File: src/rtl/seq_div_48by24_pkg.sv
// Shared definitions for the sequential restoring divider: default width and FSM encoding.
package seq_div_48by24_pkg;
  localparam int DIV_WIDTH = 24;

  typedef enum logic [1:0] {
    IDLE = 2'd0,
    RUN  = 2'd1,
    DONE = 2'd2
  } div_state_e;
endpackage

File: src/rtl/seq_div_48by24_div_step_unit.sv
// One restoring-division step: shift in the next dividend bit, subtract the divisor if it fits.
module div_step_unit
  import seq_div_48by24_pkg::*;
#(
  parameter int WIDTH = DIV_WIDTH
) (
  input  logic [WIDTH:0]   i_p,
  input  logic             i_bit,
  input  logic [WIDTH-1:0] i_divisor,
  output logic [WIDTH:0]   o_p,
  output logic             o_qbit
);
  logic [WIDTH:0] w_shift;
  logic [WIDTH:0] w_diff;

  assign w_shift = {i_p[WIDTH-1:0], i_bit};
  assign w_diff  = w_shift - {1'b0, i_divisor};
  // A set top bit in P would shift out past WIDTH+1 bits, so the divisor always fits then.
  assign o_qbit  = i_p[WIDTH] | (w_shift >= {1'b0, i_divisor});
  assign o_p     = o_qbit ? w_diff : w_shift;
endmodule

File: src/rtl/seq_div_48by24.sv
// Sequential restoring divider: 2*WIDTH-bit dividend by WIDTH-bit divisor, one quotient bit per clock.
module seq_div_48by24
  import seq_div_48by24_pkg::*;
#(
  parameter int WIDTH = DIV_WIDTH
) (
  input  logic                 clk,
  input  logic                 rst,
  input  logic                 start,
  input  logic [2*WIDTH-1:0]   dividend,
  input  logic [WIDTH-1:0]     divisor,
  output logic [2*WIDTH-1:0]   quotient,
  output logic [WIDTH-1:0]     remainder,
  output logic                 busy,
  output logic                 done,
  output logic                 div_by_zero
);
  localparam int QW = 2 * WIDTH;
  localparam int CW = $clog2(QW);
  localparam logic [CW-1:0] LAST = CW'(QW - 1);

  div_state_e     r_state, w_state_nxt;
  logic [WIDTH:0] r_p, w_p_nxt;
  logic [QW-1:0]  r_q;
  logic [WIDTH-1:0] r_d;
  logic [CW-1:0]  r_cnt;
  logic           w_qbit, w_accept, w_last;

  div_step_unit #(.WIDTH(WIDTH)) u_step (
    .i_p      (r_p),
    .i_bit    (r_q[QW-1]),
    .i_divisor(r_d),
    .o_p      (w_p_nxt),
    .o_qbit   (w_qbit)
  );

  assign w_last = (r_cnt == LAST);
  assign busy   = (r_state == RUN);
  assign done   = (r_state == DONE);

  always_ff @(posedge clk) begin
    if (!rst) r_state <= IDLE;
    else      r_state <= w_state_nxt;
  end

  always_comb begin
    w_state_nxt = r_state;
    w_accept    = 1'b0;
    case (r_state)
      IDLE: if (start) begin
        w_accept    = 1'b1;
        w_state_nxt = (divisor == '0) ? DONE : RUN;
      end
      RUN:  if (w_last) w_state_nxt = DONE;
      DONE: w_state_nxt = IDLE;
      default: w_state_nxt = IDLE;
    endcase
  end

  always_ff @(posedge clk) begin
    if (!rst) begin
      r_p         <= '0;
      r_q         <= '0;
      r_d         <= '0;
      r_cnt       <= '0;
      quotient    <= '0;
      remainder   <= '0;
      div_by_zero <= 1'b0;
    end else if (w_accept) begin
      r_p   <= '0;
      r_q   <= dividend;
      r_d   <= divisor;
      r_cnt <= '0;
      // Zero divisor skips iteration and reports the saturated quotient immediately.
      if (divisor == '0) begin
        quotient    <= '1;
        remainder   <= dividend[WIDTH-1:0];
        div_by_zero <= 1'b1;
      end else begin
        quotient    <= '0;
        remainder   <= '0;
        div_by_zero <= 1'b0;
      end
    end else if (r_state == RUN) begin
      r_p   <= w_p_nxt;
      r_q   <= {r_q[QW-2:0], w_qbit};
      r_cnt <= r_cnt + 1'b1;
      if (w_last) begin
        quotient  <= {r_q[QW-2:0], w_qbit};
        remainder <= w_p_nxt[WIDTH-1:0];
      end
    end
  end
endmodule

File: config.mk
export PLATFORM = ihp-sg13g2
export DESIGN_NAME = seq_div_48by24
export DESIGN_NICKNAME = d
export VERILOG_FILES = /design/src/rtl/seq_div_48by24_pkg.sv /design/src/rtl/seq_div_48by24_div_step_unit.sv /design/src/rtl/seq_div_48by24.sv
export SDC_FILE = /design/constraint.sdc
export NUM_CORES = 1
export LEC_CHECK = 0
export ABC_AREA = 1
export BUFFER_PORTS_ARGS = -buffer_cell sg13g2_buf_2
export CAP_MARGIN = 20
export CORE_MARGIN = 22
export CORE_UTILIZATION = 53
export DETAILED_ROUTE_END_ITERATION = 16
export PLACE_DENSITY = 0.78
export SYNTH_ARGS = -nofsm -noshare
export SYNTH_HDL_FRONTEND = slang
export SYNTH_HIERARCHICAL = 1
export SYNTH_SLANG_ARGS = --single-unit
File: constraint.sdc
create_clock -name clk -period 2.1 [get_ports clk]
set_input_delay 0.105 -clock clk [delete_from_list [all_inputs] [get_ports clk]]
set_output_delay 0.105 -clock clk [all_outputs]
set_load 0.01 [all_outputs]
==> flow_summary.toml, run 1 <==
[cts]
htree_levels = 5
cts_sinks = 178
clock_path_buffers = 3
clk_pin_slew_ns = 0.03
cts_tree = "built"
numCtsBuffers = 49
clockRootBuffer = "buf_8"
insertion_delay_ns = 0.38

[setup_path]
worstSetupPathType = "register to register"
crit_cells = 34
cp_num_buf_inv = 24
worst-r2r-cell-count = 34
r2r_start = "r_d[1]"
cp.arrival_ns = 3.01
r2r_end = "remainder[3]"
path_delay_family = "buffers and inverters"
crit_fanout = 2
startpoint_type = "register"
crit_top_cell = "buf_1"
ff2ff_setup_slack_ns = -0.65
crit_path_end_kind = "register"
worstPathRequired_ns = 2.36
critPathMaxStageDelay_ns = 0.18
worst_path_max_delay_cell = "dfrbpq_1"

[min_path]
hp-class = "input port to register"
hp-start = "dividend[11]"
whs_endpoint = "r_q[11]"
hold_path_depth = 5

[routing]
wl_metal3_um = 20000
wl_metal4_um = 5410
dr_total_vias = 11800
wl_um = 50900
drcViolationCount = 0
viasPerCell = 5.71
drt_pre_antenna_iters = 5
drt-metal2-wl_um = 25400
drtIter0Drc = 1061
final_antenna_net_count = 0
wl_per_cell_um = 24.7

[sta]
fmax_mhz = 364
rsz0062_at_grt = "yes"
fanout_violations = 1
finalSetupTns_ns = -24.23
max_slew_margin_pct = 83.6
final.period_utilization_pct = 131
finalHoldViolations = 0
worstMarginPinSlew_ns = 0.410
setup_violations = 51
fin_skew_ns = 0.00853
slew_violations = 0
finalCriticalPeriod_ns = 2.75
setup_ws_ns = -0.649

[logic_synthesis]
yosys.area.top_type = "dfrbpq_1"
syn_area_per_cell_um2 = 14.0
synth_cell_types = 31
yosys_warnings = 4
netlist.area_leader.share_pct = 45.3
synthTopCellsByArea = "dfrbpq_1, nand2_1, nor2_1, a21oi_1, nand3b_1"
yosysSeqAreaShare_pct = 45.3
synth_top_flop_cell = "dfrbpq_1"
syn_area_mm2 = 0.0193
ys_seq_elements = 178
syn_inst = 1380

[pwr]
p_per_area_mw_per_mm2 = 384
ir_worst_vdd_mv = 13.0
power_w = 0.0101
p_leak_nw = 794

[global_routing]
grt.overflow.total = 0
grt_max_degree = 17
grt_pass1_wl_um = 73400
grt_pass1_vias = 11100
antenna_found_initial = 0
grt_util_all_layers_pct = 11.4

[layout]
mostFrequentLayoutCells = "buf_1, nand2_1, nor2_1, tiehi, dfrbpq_1"
fin_area_mm2 = 0.0262
n_antenna_cell = 0
final_nets = 2122
final_common_cell = "buf_1"
post-route-util_pct = 73.0
drive_gt1_share_pct = 18.7
fillCellCount = 1614
syn_to_final_growth_pct = 36.1

[placement]
gp_congestion = 0.525
place_ws_ns = -0.238
io_buffers = 149
hpwl_um = 33800
place_area_mm2 = 0.0223

[floorplanning]
start_util_pct = 53.6
die_w_um = 235
nWellTaps = 0
die_h_um = 235
fp-row-count = 50
die_area_mm2 = 0.0551
io_pins = 150
core_area_mm2 = 0.0359

[job]
cap_viol_max_count = 0

[run_status]
violations = "max-fanout violations, negative setup slack"
outcome = "finished with violations"
-- routing by layer --
layer   vias up  GRT usage (%)  share of wire (%)
Metal1     5762              -                  -
Metal3      686           16.5                 39
Metal2     5301           29.6                 50
Metal5        -              0               0.15
Metal4       12           1.31                 11
-- cell usage after synthesis (11+ instances only) --
library cell,number
a21oi_1,114
a22oi_1,26
buf_1,40
buf_2,35
buf_8,16
dfrbpq_1,178
inv_1,65
nand2_1,328
nand2_2,52
nand2b_1,13
nand3_1,45
nand3b_1,73
nor2_1,223
nor2b_1,11
nor3_1,29
o21ai_1,75
xnor2_1,18
-- cell families (layout without fill, tap and decap cells) --
logic type	after synthesis	after routing	synth area share, %
simple gates	785	785	33.7
compound gates	224	224	11.0
flops	178	178	45.3
buf+inv	169	671	8.21
xor+xnor	23	23	1.73
other cells	1	178	0.0377
-- worst max-delay path by stage --
stage                 from             to  slack [ns]
finish              r_d[1]   remainder[3]       -0.65
floorplan           r_d[0]   remainder[0]       0.003
global route        r_d[0]   remainder[3]       -0.78
global placement    r_d[0]  remainder[21]       -0.18
CTS                 r_d[1]   remainder[8]       -0.22
detailed placement  r_d[0]         r_p[4]       -0.24
-- power breakdown --
group	internal, W	switching, W	total [W]
combinational	0.000691	0.000911	0.00160
clock	0.00228	0.00117	0.00345
sequential	0.00491	0.000100	0.00501
-- registers in the layout, indices dropped and copies added (netlist names) --
signal / cells
remainder: 24
r_cnt: 6
r_p: 25
r_q: 48
r_d: 24
quotient: 48
r_state: 2
div_by_zero: 1
-- worst min-delay path: cells and delay by family --
kind | cells | cell delay, ns
compound gates | 2 | 0.10
buf+inv | 1 | 0.06
simple gates | 2 | 0.09
-- final cells by class --
| type | instances | area, um^2 | share of cell area [%] |
|---|---|---|---|
| Clock buffer | 49 | 1500 | 5.74 |
| Clock inverter | 14 | 76.2 | 0.291 |
| Inverter | 71 | 401 | 1.53 |
| Multi-Input combinational cell | 1032 | 9320 | 35.5 |
| Sequential cell | 178 | 8720 | 33.3 |
| Tie cell | 178 | 1290 | 4.93 |
| Timing Repair Buffer | 537 | 4900 | 18.7 |
-- metrics by stage --
| stage | hold slack (ns) | instances |
|---|---|---|
| floorplan | 0.246 | 1557 |
| global placement | 0.289 | 1803 |
| detailed placement | 0.294 | 1803 |
| CTS | 0.00242 | 2039 |
| global route | 0.00136 | 2059 |
| finish | 0.0142 | 2059 |
-- what timing repair did --
action / in CTS / in global routing
pin swaps: 50 / 59
endpoints found under the setup margin: 50 / 51
gates resized for setup: 46 / 66
endpoints found under the hold margin: 55 / 0
hold buffers: 53 / 0
setup buffers: 120 / 46
Note: power is estimated with default switching activity, not from simulation.
==> inputs of run 2 (changes only) <==
Settings changed: GPL_TIMING_DRIVEN from default to 0.
==> run 2 against run 1 <==
Compared with the run above:
- the flow still finishes with violations (max-fanout violations, negative setup slack)
- clock power hardly changed
- final cell count is 2.9% higher
- maximum frequency is 10% lower
- worst hold slack better by 0.013 ns
- via count is 9.5% higher
- sequential power hardly changed
- register-to-register slack worse by 0.31 ns
- cell area is 4.4% higher
==> flow_summary.toml, run 2 (same netlist as run 1, synthesis figures left out) <==
[sta]
rsz0062_at_grt = "yes"
setup_violations = 51
finalCriticalPeriod_ns = 3.06
slew_violations = 0
fanout_violations = 1
setup_ws_ns = -0.957
fin_skew_ns = 0.0132
finalHoldViolations = 0
final.period_utilization_pct = 146
fmax_mhz = 327
worstMarginPinSlew_ns = 0.332
max_slew_margin_pct = 86.8

[setup_path]
startpoint_type = "register"
crit_cells = 31
path_delay_family = "simple AND/OR/NAND/NOR gates"
crit_top_cell = "nand2_2"
worstSetupPathType = "register to register"
crit_fanout = 8
crit_path_end_kind = "register"
worst_path_max_delay_cell = "o21ai_1"
cp.arrival_ns = 3.32
worst-r2r-cell-count = 31
cp_num_buf_inv = 6
critPathMaxStageDelay_ns = 0.21
worstPathRequired_ns = 2.36

[floorplanning]
die_h_um = 235
start_util_pct = 53.6
core_area_mm2 = 0.0359
fp-row-count = 50
nWellTaps = 0
die_w_um = 235
io_pins = 150
die_area_mm2 = 0.0551

[layout]
final_nets = 2181
syn_to_final_growth_pct = 42.0
n_antenna_cell = 0
drive_gt1_share_pct = 21.6
final_common_cell = "buf_1"
mostFrequentLayoutCells = "buf_1, nand2_1, buf_2, nor2_1, tiehi"
reg.largest.list = "quotient (48), r_q (48), r_p (25)"

[cts]
insertion_delay_ns = 0.39
clk_pin_slew_ns = 0.03
clock_path_buffers = 3
numCtsBuffers = 49
cts_sinks = 178
htree_levels = 5
clockRootBuffer = "buf_8"
cts_tree = "built"

[global_routing]
grt_util_all_layers_pct = 14.4
grt_max_degree = 17
grt_pass1_vias = 12600
grt_pass1_wl_um = 89800
antenna_found_initial = 0
grt.overflow.total = 0

[pwr]
ir_worst_vdd_mv = 18.8
p_int_w = 0.00799
seq_power_share_pct = 48.6
switching_share_pct = 22.5
p_leak_nw = 769
power_frac_clock_pct = 33.6
p_per_area_mw_per_mm2 = 377
combPwrFrac_pct = 17.7
p_switching_w = 0.00232
power_w = 0.0103

[min_path]
hp-class = "input port to register"
hold_path_depth = 5

[routing]
dr_total_vias = 12900
wl_per_cell_um = 28.6
wl_um = 60700
final_antenna_net_count = 0
drt_pre_antenna_iters = 5
drtIter0Drc = 1171
drcViolationCount = 0
viasPerCell = 6.08

[placement]
place_ws_ns = -1.41
gp_congestion = 0.527
io_buffers = 148
hpwl_um = 37700

[run_status]
outcome = "finished with violations"
violations = "max-fanout violations, negative setup slack"

[job]
cap_viol_max_count = 0
-- run 2: cell types whose count changed in the layout (fill, tap and decap cells not counted), sizes merged --
cell,before,now
buf,533,592
-- run 2: worst min-delay path: stages --
cell and delay [ns]:
buf_2 0.06, nand2_1 0.06, o21ai_1 0.06, a21oi_1 0.05, nor2_1 0.03
-- run 2: power groups by stage --
stage	Clock, W	Combinational, W	Sequential (W)
after global placement	0	0.00119	0.00503
after CTS	0.00342	0.00166	0.00501
after detailed placement	0	0.00128	0.00504
final	0.00347	0.00183	0.00501
after global routing	0.00361	0.00199	0.00503
after floorplan	0	0.000805	0.00504
-- run 2: layout make-up --
cell class / count / area (um^2)
plain buffers: 98 / 1220
clock buffers: 49 / 1500
clock inverters: 14 / 76.2
fillers: 1475 / 8560
inverters: 71 / 401
multi-input cells: 1032 / 9350
flip-flops and latches: 178 / 8730
tie cells: 178 / 1290
repair buffers: 498 / 4790
-- run 2: repair_timing --
item | CTS | global route
resized for setup | 79 | 86
endpoints found under the setup margin | 86 | 90
hold buffers | 53 | 0
endpoints found under the hold margin | 54 | 0
pin swaps | 64 | 63
setup buffers | 269 | 37
-- run 2: worst paths after layout --
| path | startpoint | end | slack [ns] |
|---|---|---|---|
| hold / removal | dividend[3] | r_q[3] | 0.03 |
| setup reg to reg | r_d[0] | remainder[22] | -0.96 |
| hold reg to reg | r_d[21] | r_d[21] | 0.30 |
| setup / recovery | r_d[0] | remainder[22] | -0.96 |
-- run 2: metal layers --
metal | vias to the layer above | track usage [%] | routed length, um
Metal4 | 38 | 3.90 | 9240
Metal5 | - | 0.00630 | 157
Metal1 | 5891 | - | -
Metal2 | 5834 | 35.8 | 27500
Metal3 | 1114 | 20.1 | 23800
-- run 2: per-stage QoR --
stage               util, %  hold slack, ns  area [um^2]  TNS [ns]  std cells
global placement       60.9           0.287        21900    -17.70       1705
floorplan                 -           0.246        20500         0       1557
global route           76.2         0.00327        27400    -49.45       2118
finish                 76.2          0.0269        27400    -44.47       2118
CTS                    75.6         0.00133        27200    -25.21       2146
detailed placement     62.8           0.293        22600    -56.14       1800
==> inputs of run 3 (changes only) <==
Settings changed: CORE_UTILIZATION 53 to 59, PLACE_DENSITY 0.78 to 0.83.
Clock period 2.1 ns to 2.9 ns, I/O delays scaled along.
==> run 3 against run 2 <==
Compared with the run above:
- the run ends with max-fanout violations unresolved
- count of clock-buffer cells in the layout is the same
- non-clock buffer count shrank 190
- maximum frequency grew 11%
- via count shrank 13%
- clock power shrank 28%
- sequential share of layout area grew 2.8 points
- final cell count shrank 9.0%
- sequential power shrank 28%
==> flow_summary.toml, run 3 (same netlist as run 1, synthesis figures left out) <==
[placement]
io_buffers = 148
hpwl_um = 38100
gp_congestion = 0.561
place_ws_ns = -0.568
place_inst = 1800

[global_routing]
grt_pass1_wl_um = 74600
grt.overflow.total = 0
grt_pass1_vias = 10800
antenna_found_initial = 0
grt_util_all_layers_pct = 12.9
grt_max_degree = 17

[cts]
cts_tree = "built"
cts_sinks = 178
htree_levels = 5
clock_path_buffers = 3
clockRootBuffer = "buf_8"
clk_pin_slew_ns = 0.03
insertion_delay_ns = 0.38
numCtsBuffers = 49

[sta]
setup_ws_ns = 0.142
worstMarginPinSlew_ns = 0.397
final.period_utilization_pct = 95.1
finalCriticalPeriod_ns = 2.76
fmax_mhz = 363
max_slew_margin_pct = 84.2
slew_violations = 0
fanout_violations = 1
fin_skew_ns = 0.00680
finalHoldViolations = 0
setup_violations = 0

[layout]
reg.largest.list = "quotient (48), r_q (48), r_p (25)"
final_common_cell = "nand2_1"
final_nets = 1991
mostFrequentLayoutCells = "nand2_1, nor2_1, buf_2, tiehi, dfrbpq_1"
n_antenna_cell = 0
fillCellCount = 1392
syn_to_final_growth_pct = 30.6
fin_cells = 1928
regArea_mm2 = 0.00873
post-route-util_pct = 78.4
multiInputGateArea_mm2 = 0.00898
drive_gt1_share_pct = 17.5

[setup_path]
crit_top_cell = "nand2_2"
endpoint = "r_p[19]"
cp_num_buf_inv = 5
crit_start = "r_d[0]"
crit_cells = 29
crit_path_end_kind = "register"
worstSetupPathType = "register to register"
worst-r2r-cell-count = 29
startpoint_type = "register"
worstPathRequired_ns = 3.15
path_delay_family = "simple AND/OR/NAND/NOR gates"
ff2ff_setup_slack_ns = 0.14
worst_path_max_delay_cell = "dfrbpq_2"
r2r_start = "r_d[0]"
critPathMaxStageDelay_ns = 0.20
r2r_end = "r_p[19]"
crit_fanout = 8
cp.arrival_ns = 3.01

[pwr]
ir_worst_vdd_mv = 5.62
power_w = 0.00713
p_leak_nw = 608
p_per_area_mw_per_mm2 = 284

[routing]
wl_um = 49600
drt_pre_antenna_iters = 5
drcViolationCount = 0
wl_per_cell_um = 25.7
viasPerCell = 5.82
wl_metal4_um = 3710
drtIter0Drc = 743
wl_metal3_um = 21600
final_antenna_net_count = 0
drt-metal2-wl_um = 24300
dr_total_vias = 11200

[floorplanning]
core_area_mm2 = 0.0321
die_area_mm2 = 0.0505
io_pins = 150
nWellTaps = 0
fp-row-count = 47
die_h_um = 225
die_w_um = 225
start_util_pct = 60.1

[min_path]
hp-class = "input port to register"
hp-start = "divisor[6]"
hold_path_depth = 3

[job]
cap_viol_max_count = 0

[run_status]
violations = "max-fanout violations"
outcome = "finished with violations"
## run 3: worst min-delay path by stage
stage          endpoint  slack, ns
2_1_floorplan    r_d[1]       0.28
3_5_place_dp    r_p[15]       0.29
5_1_grt          r_d[9]       0.01
3_3_place_gp     r_q[4]       0.29
6_report         r_d[6]       0.02
4_1_cts          r_d[6]      0.001
## run 3: metal layers
layer / track usage, % / share of wire (%) / up-vias
Metal3: 19.9 / 43 / 551
Metal4: 0.722 / 7.5 / 10
Metal1: - / - / 5511
Metal5: 0 / 0.18 / -
Metal2: 32.3 / 49 / 5141
## run 3: stage by stage
stage | hold slack [ns] | area (um^2) | setup TNS [ns]
final | 0.0167 | 25200 | 0
after global routing | 0.0118 | 25200 | -0.0707
after CTS | 0.00107 | 24900 | 0
after detailed placement | 0.292 | 22600 | -11.29
after global placement | 0.289 | 21900 | 0
after floorplan | 0.275 | 20500 | 0
## run 3: repair_timing
| item | in CTS | in global routing |
|---|---|---|
| gates resized for setup | 6 | 18 |
| setup buffers | 4 | 17 |
| pin swaps | 4 | 19 |
| endpoints found under the setup margin | 41 | 42 |
| hold buffers | 45 | 0 |
| hold endpoints to repair | 45 | 0 |
| cloned | 0 | 0 |
## run 3: power breakdown
part	internal, W	switching (W)
clock network	0.00165	0.000836
registers	0.00355	0.0000735
logic	0.000429	0.000585
## run 3: area by class of cell
cell class / count / area share, %
tie cells: 178 / 5.14
clock inverters: 14 / 0.303
repair buffers: 308 / 11.9
flip-flops and latches: 178 / 34.7
multi-input cells: 1032 / 35.7
inverters: 71 / 1.59
plain buffers: 98 / 4.69
clock buffers: 49 / 5.98
## run 3: worst register-to-register path: cells and delay by family, from the launching register on
kind	cells	stage delay, ns
buffers and inverters	5	0.47
AND/OR/NAND/NOR	20	1.47
flip-flops	1	0.20
AO/OA/AOI/OAI	4	0.48
